<file path="config.mk">
export PLATFORM = asap7
export DESIGN_NAME = playback_sequencer
export DESIGN_NICKNAME = d
export VERILOG_FILES = /design/src/rtl/playback_sequencer.sv
export SDC_FILE = /design/constraint.sdc
export NUM_CORES = 1
export LEC_CHECK = 0
export BUFFER_PORTS_ARGS = -buffer_cell BUFx2_ASAP7_75t_R
export CAP_MARGIN = 20
export CORE_MARGIN = 1
export CORE_UTILIZATION = 25
export CORNER = TC
export DETAILED_ROUTE_END_ITERATION = 6
export GPL_ROUTABILITY_DRIVEN = 0
export PLACE_DENSITY_LB_ADDON = 0.08
export SETUP_SLACK_MARGIN = 50.0
export SLEW_MARGIN = 10
export SYNTH_ARGS = -nofsm -noshare
export SYNTH_HDL_FRONTEND = slang
export SYNTH_SLANG_ARGS = --single-unit
</file>
<file path="constraint.sdc">
# times in ps, capacitances in fF
create_clock -name clk -period 890 [get_ports clk]
set_input_delay 89 -clock clk [delete_from_list [all_inputs] [get_ports clk]]
set_output_delay 89 -clock clk [all_outputs]
set_load 3 [all_outputs]
</file>
<file path="src/rtl/playback_sequencer.sv">
// Playback sequencer: walks the note memory, times each note in AUTOPLAY
// and waits for matching keys in LEARNING, counting hits and misses.
module playback_sequencer #(
    parameter int DATA_WIDTH  = 8,
    parameter int BEAT_CYCLES = 12_500_000,
    parameter int GAP_CYCLES  = 1_250_000,
    parameter int MEM_TIMEOUT = 1024,
    parameter int MAX_NOTES   = 256
) (
    input  logic                  clk,
    input  logic                  rst,
    input  logic [1:0]            mode,
    input  logic                  start,
    input  logic                  stop,
    input  logic                  pause,
    input  logic [4:0]            key_in,
    input  logic                  key_valid,
    input  logic [DATA_WIDTH-1:0] mem_data,
    input  logic                  mem_ready,
    output logic                  mem_read_en,
    output logic                  mem_read_rst,
    output logic [4:0]            note_out,
    output logic                  note_valid,
    output logic                  busy,
    output logic                  done,
    output logic                  timeout_err,
    output logic [7:0]            hit_count,
    output logic [7:0]            miss_count
);

    localparam int FW = $clog2(MAX_NOTES + 1);
    localparam int WW = $clog2(MEM_TIMEOUT + 1);
    localparam logic [31:0] GAP_LOAD = 32'(GAP_CYCLES - 1);

    typedef enum logic [2:0] {
        IDLE, REWIND, FETCH, WAIT, PLAY, PROMPT, GAP, DONE
    } state_t;

    state_t        state;
    logic [1:0]    run_mode;
    logic [31:0]   timer;
    logic [WW-1:0] wait_cnt;
    logic [FW-1:0] fetch_cnt;
    logic          nv_q;
    logic          abort;
    logic [3:0]    units;
    logic [31:0]   play_load;

    assign busy  = (state != IDLE) && (state != DONE);
    assign done  = (state == DONE);
    assign abort = busy && (stop || (mode != run_mode));

    // pause and abort silence the tone in the same cycle they arrive
    assign note_valid = nv_q && !pause && !abort;

    assign units     = (mem_data[2:0] == 3'd0) ? 4'd8 : {1'b0, mem_data[2:0]};
    assign play_load = 32'(units) * 32'(BEAT_CYCLES) - 32'd1;

    always_ff @(posedge clk or posedge rst) begin
        if (rst) begin
            state        <= IDLE;
            run_mode     <= 2'b00;
            timer        <= '0;
            wait_cnt     <= '0;
            fetch_cnt    <= '0;
            nv_q         <= 1'b0;
            note_out     <= 5'd0;
            mem_read_en  <= 1'b0;
            mem_read_rst <= 1'b0;
            timeout_err  <= 1'b0;
            hit_count    <= 8'd0;
            miss_count   <= 8'd0;
        end else begin
            mem_read_en  <= 1'b0;
            mem_read_rst <= 1'b0;
            if (abort) begin
                state        <= IDLE;
                mem_read_rst <= 1'b1;
                nv_q         <= 1'b0;
            end else begin
                unique case (state)
                    IDLE, DONE: begin
                        if (stop) begin
                            state <= IDLE;
                        end else if (start && !mode[1]) begin
                            state        <= REWIND;
                            run_mode     <= mode;
                            mem_read_rst <= 1'b1;
                            hit_count    <= 8'd0;
                            miss_count   <= 8'd0;
                            timeout_err  <= 1'b0;
                            fetch_cnt    <= '0;
                        end
                    end
                    REWIND: state <= FETCH;
                    FETCH: begin
                        if (fetch_cnt == FW'(MAX_NOTES)) begin
                            state <= DONE;
                        end else begin
                            mem_read_en <= 1'b1;
                            fetch_cnt   <= fetch_cnt + 1'b1;
                            wait_cnt    <= '0;
                            state       <= WAIT;
                        end
                    end
                    WAIT: begin
                        if (mem_ready) begin
                            if (mem_data == '0) begin
                                state <= DONE;
                            end else begin
                                note_out <= mem_data[7:3];
                                nv_q     <= (mem_data[7:3] != 5'd0);
                                timer    <= play_load;
                                state    <= run_mode[0] ? PROMPT : PLAY;
                            end
                        end else if (wait_cnt == WW'(MEM_TIMEOUT - 1)) begin
                            timeout_err <= 1'b1;
                            state       <= DONE;
                        end else begin
                            wait_cnt <= wait_cnt + 1'b1;
                        end
                    end
                    PLAY: begin
                        if (!pause) begin
                            if (timer == 32'd0) begin
                                nv_q  <= 1'b0;
                                timer <= GAP_LOAD;
                                state <= GAP;
                            end else begin
                                timer <= timer - 32'd1;
                            end
                        end
                    end
                    PROMPT: begin
                        if (note_out == 5'd0) begin
                            nv_q  <= 1'b0;
                            timer <= GAP_LOAD;
                            state <= GAP;
                        end else if (!pause && key_valid) begin
                            if (key_in == note_out) begin
                                if (hit_count != 8'hFF)
                                    hit_count <= hit_count + 8'd1;
                                nv_q  <= 1'b0;
                                timer <= GAP_LOAD;
                                state <= GAP;
                            end else if (miss_count != 8'hFF) begin
                                miss_count <= miss_count + 8'd1;
                            end
                        end
                    end
                    GAP: begin
                        if (!pause) begin
                            if (timer == 32'd0)
                                state <= FETCH;
                            else
                                timer <= timer - 32'd1;
                        end
                    end
                    default: state <= IDLE;
                endcase
            end
        end
    end

endmodule
</file>
==> qor.yml, run 1 <==
outcome:
  outcome: "completed"
worst_setup_path:
  rrSetupSlack_ps: 386
  cp_slowest_cell: "DFFASRHQNx1"
  cp_slowest_stage_delay_ps: 111
  crit_path_end_kind: "register"
  crit_type: "reg2reg"
  crit_start: "state[1]"
  crit_arrival_ps: 566
  startpoint_type: "register"
  required_ps: 952
  crit_fanout: 47
  path_cells: "INVx1 > OR3x1 > AOI211x1 > NOR3x1 > BUFx3 > AND2x2 > AO222x2"
  timing.rr.start: "state[1]"
layout:
  diodes: 0
  drive_gt1_share_pct: 23.3
  fin_nets: 713
  multiInputGateArea_um2: 42.7
  fillCellCount: 1415
  synthToLayoutAreaGrowth_pct: 12.9
  layout_common_cells: "DFFASRHQNx1 (82), TIEHIx1 (82), INVx1 (63), AO21x1 (60), BUFx2 (48)"
  final-seq-area_um2: 31.1
clock_network:
  hold_buffers: 0
  path_clk_slew_ps: 25
  cts_root_buf: "BUFx4"
  clockBufferDepth: 2
  cts-htree-levels: 3
  cts_tree: "done"
  cts_resized: 0
  cts_buffers: 9
  cts_setup_buffers: 0
  cts.sinks: 82
  worstSkewPairLatency_ps: 67
sta:
  drv_slew: 0
  whs_ps: 44.6
  clock.fmax_mhz: 1990
  tightest_slew_ps: 193
  rsz0062_at_grt: "false"
  fin_crit_sh_pct: 56.6
  tns_ps: 0
  fin_crit_ps: 504
  timing_hold_violations_final: 0
  fin_skew_ps: 4.96
  relSlewSlack_pct: 39.7
  setup_viol: 0
floorplanning:
  pin_count: 49
  row_count: 65
  die-height_um: 19.8
  initial_utilization_pct: 25.5
  die_w_um: 19.8
  die_area_um2: 392
  core_area_um2: 311
synthesis:
  syn-cell-area_um2: 79.1
  async_reset_ff_share_pct: 100
  synth_simple_gate_area_share_pct: 24.3
  synth_comb_area_leader: "compound AO/OA/AOI/OAI gates"
  yosysWarnings: 1
  synth_compound_area_share_pct: 26.6
  syn_inst: 579
  synth_seq_area_share_pct: 39.3
  avgSynthCellArea_um2: 0.137
  synthAdderAreaFrac_pct: 0
  synth-main-ff-cell: "DFFASRHQNx1"
  synth_cell_types: 44
  synth_xor_area_share_pct: 3.15
  synth-seq-cells: 82
grt:
  track_usage_pct: 6.06
  grt_pass1_vias: 5324
  grt_pass1_wl_um: 2970
  grt_max_degree: 50
  grt.overflow.total: 0
pwr:
  leakagePower_nw: 61.7
  ir_worst_vdd_uv: 772
  pwr_density_cell_nw_per_um2: 4720
hold_path:
  hold_path_startpoint: "mem_data[5]"
  min_path_type: "in2reg"
placed_design:
  port_buffers: 48
  place_hpwl_um: 1400
detailed_routing:
  postRouteAntennaNets: 0
  drt_pass1_iterations: 4
  vias_per_cell: 7.34
  dr_total_vias: 6054
  drc: 0
  wl_um: 1950
  post_drt_wl_per_cell_um: 2.36
  drt-initial-drc-count: 125
job:
  drv_cap: 0
kinds of logic after synthesis:
kind of cell,after synthesis
DFF,82
AOI/OAI and AO/OA,192
other,1
buffers and inverters,95
xor gates and xnor gates,15
and+or+nand+nor,194
critical path, delay by kind of cell, from the launching register on:
family                 cells  cell delay (ps)
buffers and inverters      2               95
AND/OR/NAND/NOR            3              157
flip-flops                 1              111
AO/OA/AOI/OAI              2              102
routing by layer:
layer / global-route usage (%) / vias to the layer above / wire [um]
M1: - / 2225 / -
M2: 15.4 / 3538 / 886
M3: 11.3 / 259 / 904
M4: 1.42 / 32 / 118
M5: 1.57 / 0 / 42
M6: 0 / 0 / 0
M7: 0 / - / 0
state kept, by name, summed over array words and instances, names as in the netlist:
signal,count
fetch_cnt,9
hit_count,8
mem_read_en,1
mem_read_rst,1
miss_count,8
note_out,5
nv_q,1
run_mode,2
state,3
timeout_err,1
timer,32
wait_cnt,11
power by group:
group / leakage (nW) / internal [mW] / total (mW) / switching (mW)
Sequential: 13.3 / 0.132 / 0.175 / 0.0428
Combinational: 46.4 / 0.0803 / 0.178 / 0.0977
Clock: 1.95 / 0.0286 / 0.0689 / 0.0403
synthesized netlist by cell type (14+ instances only):
cell / instances / share of area, %
DFFASRHQNx1: 82 / 39
INVx1: 64 / 3.5
AO21x1: 60 / 6.6
OAI21x1: 39 / 5.7
OA21x2: 34 / 4.4
AND3x1: 32 / 3.5
OR3x1: 28 / 3.1
AND2x2: 26 / 2.9
NAND2x1: 24 / 2.7
AND4x1: 22 / 2.8
BUFx2: 21 / 1.9
AOI21x1: 19 / 2.8
AND5x1: 14 / 2.1
cell type report:
type / count / share of cell area, %
Clock buffer: 11 / 1.45
Tap cell: 130 / 4.24
Clock inverter: 4 / 0.343
Inverter: 65 / 3.22
Timing Repair Buffer: 50 / 4.11
Tie cell: 82 / 4.02
Sequential cell: 82 / 34.8
Multi-Input combinational cell: 401 / 47.8
through the flow:
stage	worst slack (ps)	instances	cell area, um2	total power, mW	util [%]
after floorplan	535	660	82.7	0.326	-
after global placement	417	810	87.7	0.355	28.2
after detailed placement	410	810	87.7	0.356	28.2
after CTS	406	825	89.3	0.425	28.7
after global routing	376	825	89.3	0.440	28.7
final	386	825	89.3	0.422	28.7
final timing paths:
check,depth (start not counted),endpoint
max,7,timer[10]
min in group asynchronous,2,timer[30]
min,2,note_out[2]
max in group asynchronous,3,mem_read_rst
min reg2reg,1,timeout_err
max reg2reg,7,timer[10]
(Power assumes the default switching activity.)
==> inputs of run 2 (changes only) <==
==> constraint.sdc (replaced) <==
# times in ps, capacitances in fF
create_clock -name clk -period 440 [get_ports clk]
set_input_delay 44 -clock clk [delete_from_list [all_inputs] [get_ports clk]]
set_output_delay 44 -clock clk [all_outputs]
set_load 3 [all_outputs]
==> run 2 against run 1 <==
Clock skew rose by 1.2 ps. Core utilization rose by 0.84 points. Final cell count rose by 3.5%. Clock power rose by 110%. Register-to-register slack got worse by 320 ps. Count of clock-buffer cells in the layout did not move. Sequential power rose by 96%. Die area did not move. Power rose by 110%. Global-route usage rose by 0.12 points.
==> qor.yml, run 2 (same netlist as run 1, synthesis figures left out) <==
floorplanning:
  core_area_um2: 311  # unchanged
  die-height_um: 19.8  # unchanged
  die_area_um2: 392  # unchanged
  initial_utilization_pct: 25.5  # unchanged
  row_count: 65  # unchanged
  pin_count: 49  # unchanged
  die_w_um: 19.8  # unchanged
layout:
  drive_gt1_share_pct: 26.7  # +3.3 points
  largest_register: "timer"
  synthToLayoutAreaGrowth_pct: 16.2
  fin_nets: 741  # +3.9%
  largest_reg_flops: 32  # unchanged
  design_area_um2: 91.9  # +2.9%
  diodes: 0  # unchanged
  fin_util_pct: 29.6  # +0.84 points
  reg_top3: "timer: 32 flops, wait_cnt: 11 flops, fetch_cnt: 9 flops"
  layout_common_cells: "DFFASRHQNx1 (82), TIEHIx1 (82), INVx1 (63), AO21x1 (60), BUFx2 (55)"
sta:
  clock.fmax_mhz: 2650  # +34%
  fin_crit_ps: 377  # -127 ps
  whs_ps: 14.9  # -29.7 ps
  timing_hold_violations_final: 0  # unchanged
  tns_ps: 0  # unchanged
  fin_crit_sh_pct: 85.7  # +29 points
  relSlewSlack_pct: 58.5  # +19 points
  drv_slew: 0  # unchanged
  setup_viol: 0  # unchanged
  tightest_slew_ps: 133  # -60.4 ps
  rsz0062_at_grt: "true"
  fin_skew_ps: 6.20  # +1.24 ps
placed_design:
  port_buffers: 48  # unchanged
  place_hpwl_um: 1450  # +3.5%
  placed_cell_area_um2: 88.9  # +1.3%
worst_setup_path:
  path_cells: "OR3x2 > BUFx3 > AO21x2 > AOI22x1 > AND3x1 > AND5x1 > OR3x1"
  worst-path-buf-inv: 1  # -1
  crit_type: "reg2reg"
  cp_slowest_stage_delay_ps: 86  # -26 ps
  startpoint_type: "register"
  cp_slowest_cell: "AND3x1"
  crit_fanout: 14  # -70%
  critical-path-top-delay-family: "simple AND/OR/NAND/NOR gates"
  crit_path_end_kind: "register"
  required_ps: 495  # -457 ps
  crit_arrival_ps: 432  # -134 ps
grt:
  grt_pass1_wl_um: 3010  # +1.2%
  grt.overflow.total: 0  # unchanged
  track_usage_pct: 6.17  # +0.12 points
  grt_pass1_vias: 5454  # +2.4%
  grt_max_degree: 29  # -42%
hold_path:
  min_path_type: "in2reg"
clock_network:
  worstSkewPairLatency_ps: 69  # +2 ps
  cts_buffers: 9  # unchanged
  path_clk_slew_ps: 27  # +2 ps
  cts-htree-levels: 3  # unchanged
  cts_tree: "done"
  clockBufferDepth: 2  # unchanged
  cts_root_buf: "BUFx4"
  cts.sinks: 82  # unchanged
detailed_routing:
  drt-initial-drc-count: 120  # -4.0%
  dr_total_vias: 6169  # +1.9%
  postRouteAntennaNets: 0  # unchanged
  drt_pass1_iterations: 4  # unchanged
  post_drt_wl_per_cell_um: 2.30  # -2.7%
  vias_per_cell: 7.22  # -1.6%
  drc: 0  # unchanged
  wl_um: 1970  # +0.72%
pwr:
  p_switching_mw: 0.372  # +110%
  p_int_mw: 0.499  # +110%
  leakagePower_nw: 66.5  # +7.8%
  pwr_density_cell_nw_per_um2: 9470  # +100%
  clkPwrFrac_pct: 16.5  # +0.2 points
  sw_frac_of_total_pct: 42.7  # -0.14 points
  ir_worst_vdd_uv: 1670  # +120%
  power_frac_seq_pct: 39.4  # -2.1 points
  combPwrFrac_pct: 44.1  # +1.9 points
outcome:
  outcome: "completed"
job:
  drv_cap: 0  # unchanged
==> run 2: worst paths after layout <==
kind                            slack [ps]        start  cells after the start      endpoint
worst max-delay path                    63     state[1]                      7  hit_count[3]
worst min-delay path                    15  mem_data[3]                      3   note_out[0]
worst max register to register          63     state[1]                      7  hit_count[3]
worst min register to register          58  timeout_err                      1   timeout_err
max in group asynchronous              308          rst                      4  hit_count[5]
min in group asynchronous               18          rst                      3     timer[18]
==> run 2: area by class of cell <==
class | count | area, um2
fill | 1449 | 219
multi-input combinational | 401 | 42.7
sequential | 82 | 31.1
timing repair buffer | 78 | 6.14
tap | 130 | 3.79
tie | 82 | 3.59
inverter | 65 | 2.89
clock buffer | 11 | 1.27
clock inverter | 5 | 0.452
==> run 2: routing by layer <==
| layer | wire, um | global-route usage (%) | part of all wire, % | up-vias |
|---|---|---|---|---|
| M7 | 0 | 0 | 0 | - |
| M6 | 0 | 0 | 0 | 0 |
| M5 | 42 | 1.78 | 2.1 | 0 |
| M4 | 118 | 1.38 | 6.0 | 28 |
| M3 | 937 | 11.8 | 48 | 262 |
| M2 | 867 | 15.2 | 44 | 3598 |
| M1 | - | - | - | 2281 |
==> run 2: tightest hold or removal path: stages <==
cell and delay, ps:
BUFx2 15, BUFx2 18, OA21x2 23
==> run 2: through the flow <==
| step | worst slack, ps | instances | total power [mW] |
|---|---|---|---|
| after CTS | 51.6 | 846 | 0.872 |
| after detailed placement | 62.5 | 822 | 0.725 |
| after global routing | 48.1 | 854 | 0.912 |
| after floorplan | 89.3 | 660 | 0.660 |
| after global placement | 64.1 | 822 | 0.724 |
| final | 63.1 | 854 | 0.871 |
==> run 2: timing repair <==
item | in CTS | in global routing
resized for setup | 2 | 1
pin swaps | 0 | 3
setup buffers | 1 | 8
hold endpoints to repair | 10 | 0
setup endpoints to repair | 1 | 6
hold buffers | 7 | 0
gates cloned | 0 | 0
==> run 2: power by group through the flow <==
stage          clock network [mW]  registers (mW)  logic [mW]
2_1_floorplan                   0           0.339       0.321
3_3_place_gp                    0           0.350       0.374
3_5_place_dp                    0           0.349       0.376
4_1_cts                     0.150           0.344       0.379
5_1_grt                     0.157           0.348       0.406
6_report                    0.144           0.343       0.384
==> inputs of run 3 (changes only) <==
--- a/config.mk
+++ b/config.mk
@@ -13,6 +13,7 @@
 export DETAILED_ROUTE_END_ITERATION = 6
 export GPL_ROUTABILITY_DRIVEN = 0
 export PLACE_DENSITY_LB_ADDON = 0.08
+export RECOVER_POWER = 100
 export SETUP_SLACK_MARGIN = 50.0
 export SLEW_MARGIN = 10
 export SYNTH_ARGS = -nofsm -noshare
==> run 3 against run 2 <==
Via count shrank 0.21%. Register-to-register slack lost 22 ps. Sequential cell count is the same. Core utilization shrank 0.089 points. Sequential share of layout area grew 0.10 points. Critical endpoint is now timer[30]. Hold slack gained 0.34 ps. Global-route usage is the same.
==> qor.yml, run 3 (same netlist as run 1, synthesis figures left out) <==
floorplanning:
  die_w_um: 19.8  # unchanged
  row_count: 65  # unchanged
  initial_utilization_pct: 25.5  # unchanged
  core_area_um2: 311  # unchanged
  die_area_um2: 392  # unchanged
  pin_count: 49  # unchanged
  die-height_um: 19.8  # unchanged
detailed_routing:
  dr_total_vias: 6156  # -0.21%
  drt_pass1_iterations: 4  # unchanged
  postRouteAntennaNets: 0  # unchanged
  wl_um: 1970  # +0.10%
  drc: 0  # unchanged
  post_drt_wl_per_cell_um: 2.30  # +0.10%
  drt-initial-drc-count: 135  # +13%
  vias_per_cell: 7.21  # -0.21%
clock_network:
  path_clk_slew_ps: 26  # about the same
  worstSkewPairLatency_ps: 69  # about the same
  cts_root_buf: "BUFx4"
  cts-htree-levels: 3  # unchanged
  cts_tree: "done"
  clockBufferDepth: 2  # unchanged
  cts.sinks: 82  # unchanged
  cts_buffers: 9  # unchanged
sta:
  timing_hold_violations_final: 0  # unchanged
  tightest_slew_ps: 256  # +123 ps
  relSlewSlack_pct: 19.9  # -39 points
  fin_skew_ps: 5.99  # -0.211 ps
  fin_crit_sh_pct: 90.6  # +4.9 points
  fin_crit_ps: 399  # +21.7 ps
  clock.fmax_mhz: 2510  # -5.4%
  tns_ps: 0  # unchanged
  drv_slew: 0  # unchanged
  setup_viol: 0  # unchanged
  rsz0062_at_grt: "true"
worst_setup_path:
  crit_fanout: 17  # +3
  cp_slowest_stage_delay_ps: 62  # -23 ps
  crit_path_end_kind: "register"
  crit_arrival_ps: 450  # +19 ps
  startpoint_type: "register"
  crit_top_cell: "BUFx2"
  cp_slowest_cell: "DFFASRHQNx1"
  required_ps: 492  # -3 ps
  crit_type: "reg2reg"
  path_cells: "BUFx2 > BUFx2 > INVx1 > OR3x1 > AO221x1 > NOR3x1 > BUFx2 > AND4x1 > AO21x1"
grt:
  track_usage_pct: 6.17  # unchanged
  grt_pass1_vias: 5454  # unchanged
  grt_pass1_wl_um: 3010  # unchanged
  grt.overflow.total: 0  # unchanged
  grt_max_degree: 29  # unchanged
layout:
  drive_gt1_share_pct: 26.2  # -0.41 points
  fin_nets: 741  # unchanged
  largest_register: "timer"
  layout_common_cells: "DFFASRHQNx1 (82), TIEHIx1 (82), BUFx2 (68), INVx1 (64), AO21x1 (61)"
  reg_top3: "timer: 32 flops, wait_cnt: 11 flops, fetch_cnt: 9 flops"
  fin_cells: 854  # unchanged
  largest_reg_flops: 32  # unchanged
  design_area_um2: 91.7  # -0.30%
  diodes: 0  # unchanged
  synthToLayoutAreaGrowth_pct: 15.8
pwr:
  ir_worst_vdd_uv: 1670  # about the same
  pwr_density_cell_nw_per_um2: 9460  # -0.13%
  leakagePower_nw: 65.7  # -1.3%
  power_mw: 0.867  # -0.43%
placed_design:
  placed_cell_area_um2: 88.9  # unchanged
  place_hpwl_um: 1450  # unchanged
  port_buffers: 48  # unchanged
  placed_cells: 822  # unchanged
job:
  drv_cap: 0  # unchanged
hold_path:
  min_path_type: "in2reg"
outcome:
  outcome: "completed"
[run 3: critical path, delay by kind of cell (launching register included)]
| family | cells | cell delay (ps) |
|---|---|---|
| flip-flops | 1 | 62 |
| AO/OA/AOI/OAI | 2 | 53 |
| buffers and inverters | 4 | 155 |
| AND/OR/NAND/NOR | 3 | 107 |
[run 3: routing by layer]
| layer | GRT usage, % | vias to the layer above | routed length [um] |
|---|---|---|---|
| M7 | 0 | - | 0 |
| M6 | 0 | 0 | 0 |
| M2 | 15.2 | 3600 | 871 |
| M3 | 11.8 | 247 | 938 |
| M5 | 1.78 | 0 | 42 |
| M4 | 1.38 | 28 | 115 |
| M1 | - | 2281 | - |
[run 3: area by class of cell]
class                   instances  area, um2
multi-input cells             401       42.7
repair buffers                 78       5.95
clock buffers                  11       1.27
well taps                     130       3.79
clock inverters                 5      0.452
flip-flops and latches         82       31.1
inverters                      65       2.87
tie cells                      82       3.59
fillers                      1457        219
[run 3: worst paths after layout]
kind                        startpoint           end  slack, ps  cells past startpoint
max                           state[0]     timer[30]         41                      9
min reg2reg                timeout_err   timeout_err         58                      1
max in group asynchronous          rst  hit_count[5]        229                      4
max reg2reg                   state[0]     timer[30]         41                      9
min in group asynchronous          rst     timer[18]         55                      3
min                        mem_data[3]   note_out[0]         15                      3
[run 3: what timing repair did]
action / CTS / global route
hold endpoints to repair: 10 / 0
hold buffers: 7 / 0
pin swaps: 0 / 3
cloned: 0 / 0
setup buffers: 1 / 8
endpoints found under the setup margin: 1 / 6
resized for setup: 2 / 1
[run 3: metrics by stage]
stage	hold WS (ps)	util, %	worst slack [ps]
floorplan	54.7	-	89.3
global route	8.07	29.5	25.5
finish	15.3	29.5	41.3
detailed placement	57.8	28.6	62.5
global placement	58.8	28.6	64.1
CTS	10.7	29.3	51.6
[run 3: power by group]
group | switching (mW) | internal (mW) | total (mW) | leakage, nW
sequential | 0.0756 | 0.267 | 0.343 | 13.3
clock | 0.0857 | 0.0580 | 0.144 | 2.09
combinational | 0.209 | 0.171 | 0.381 | 50.3
total | 0.371 | 0.496 | 0.867 | 65.7
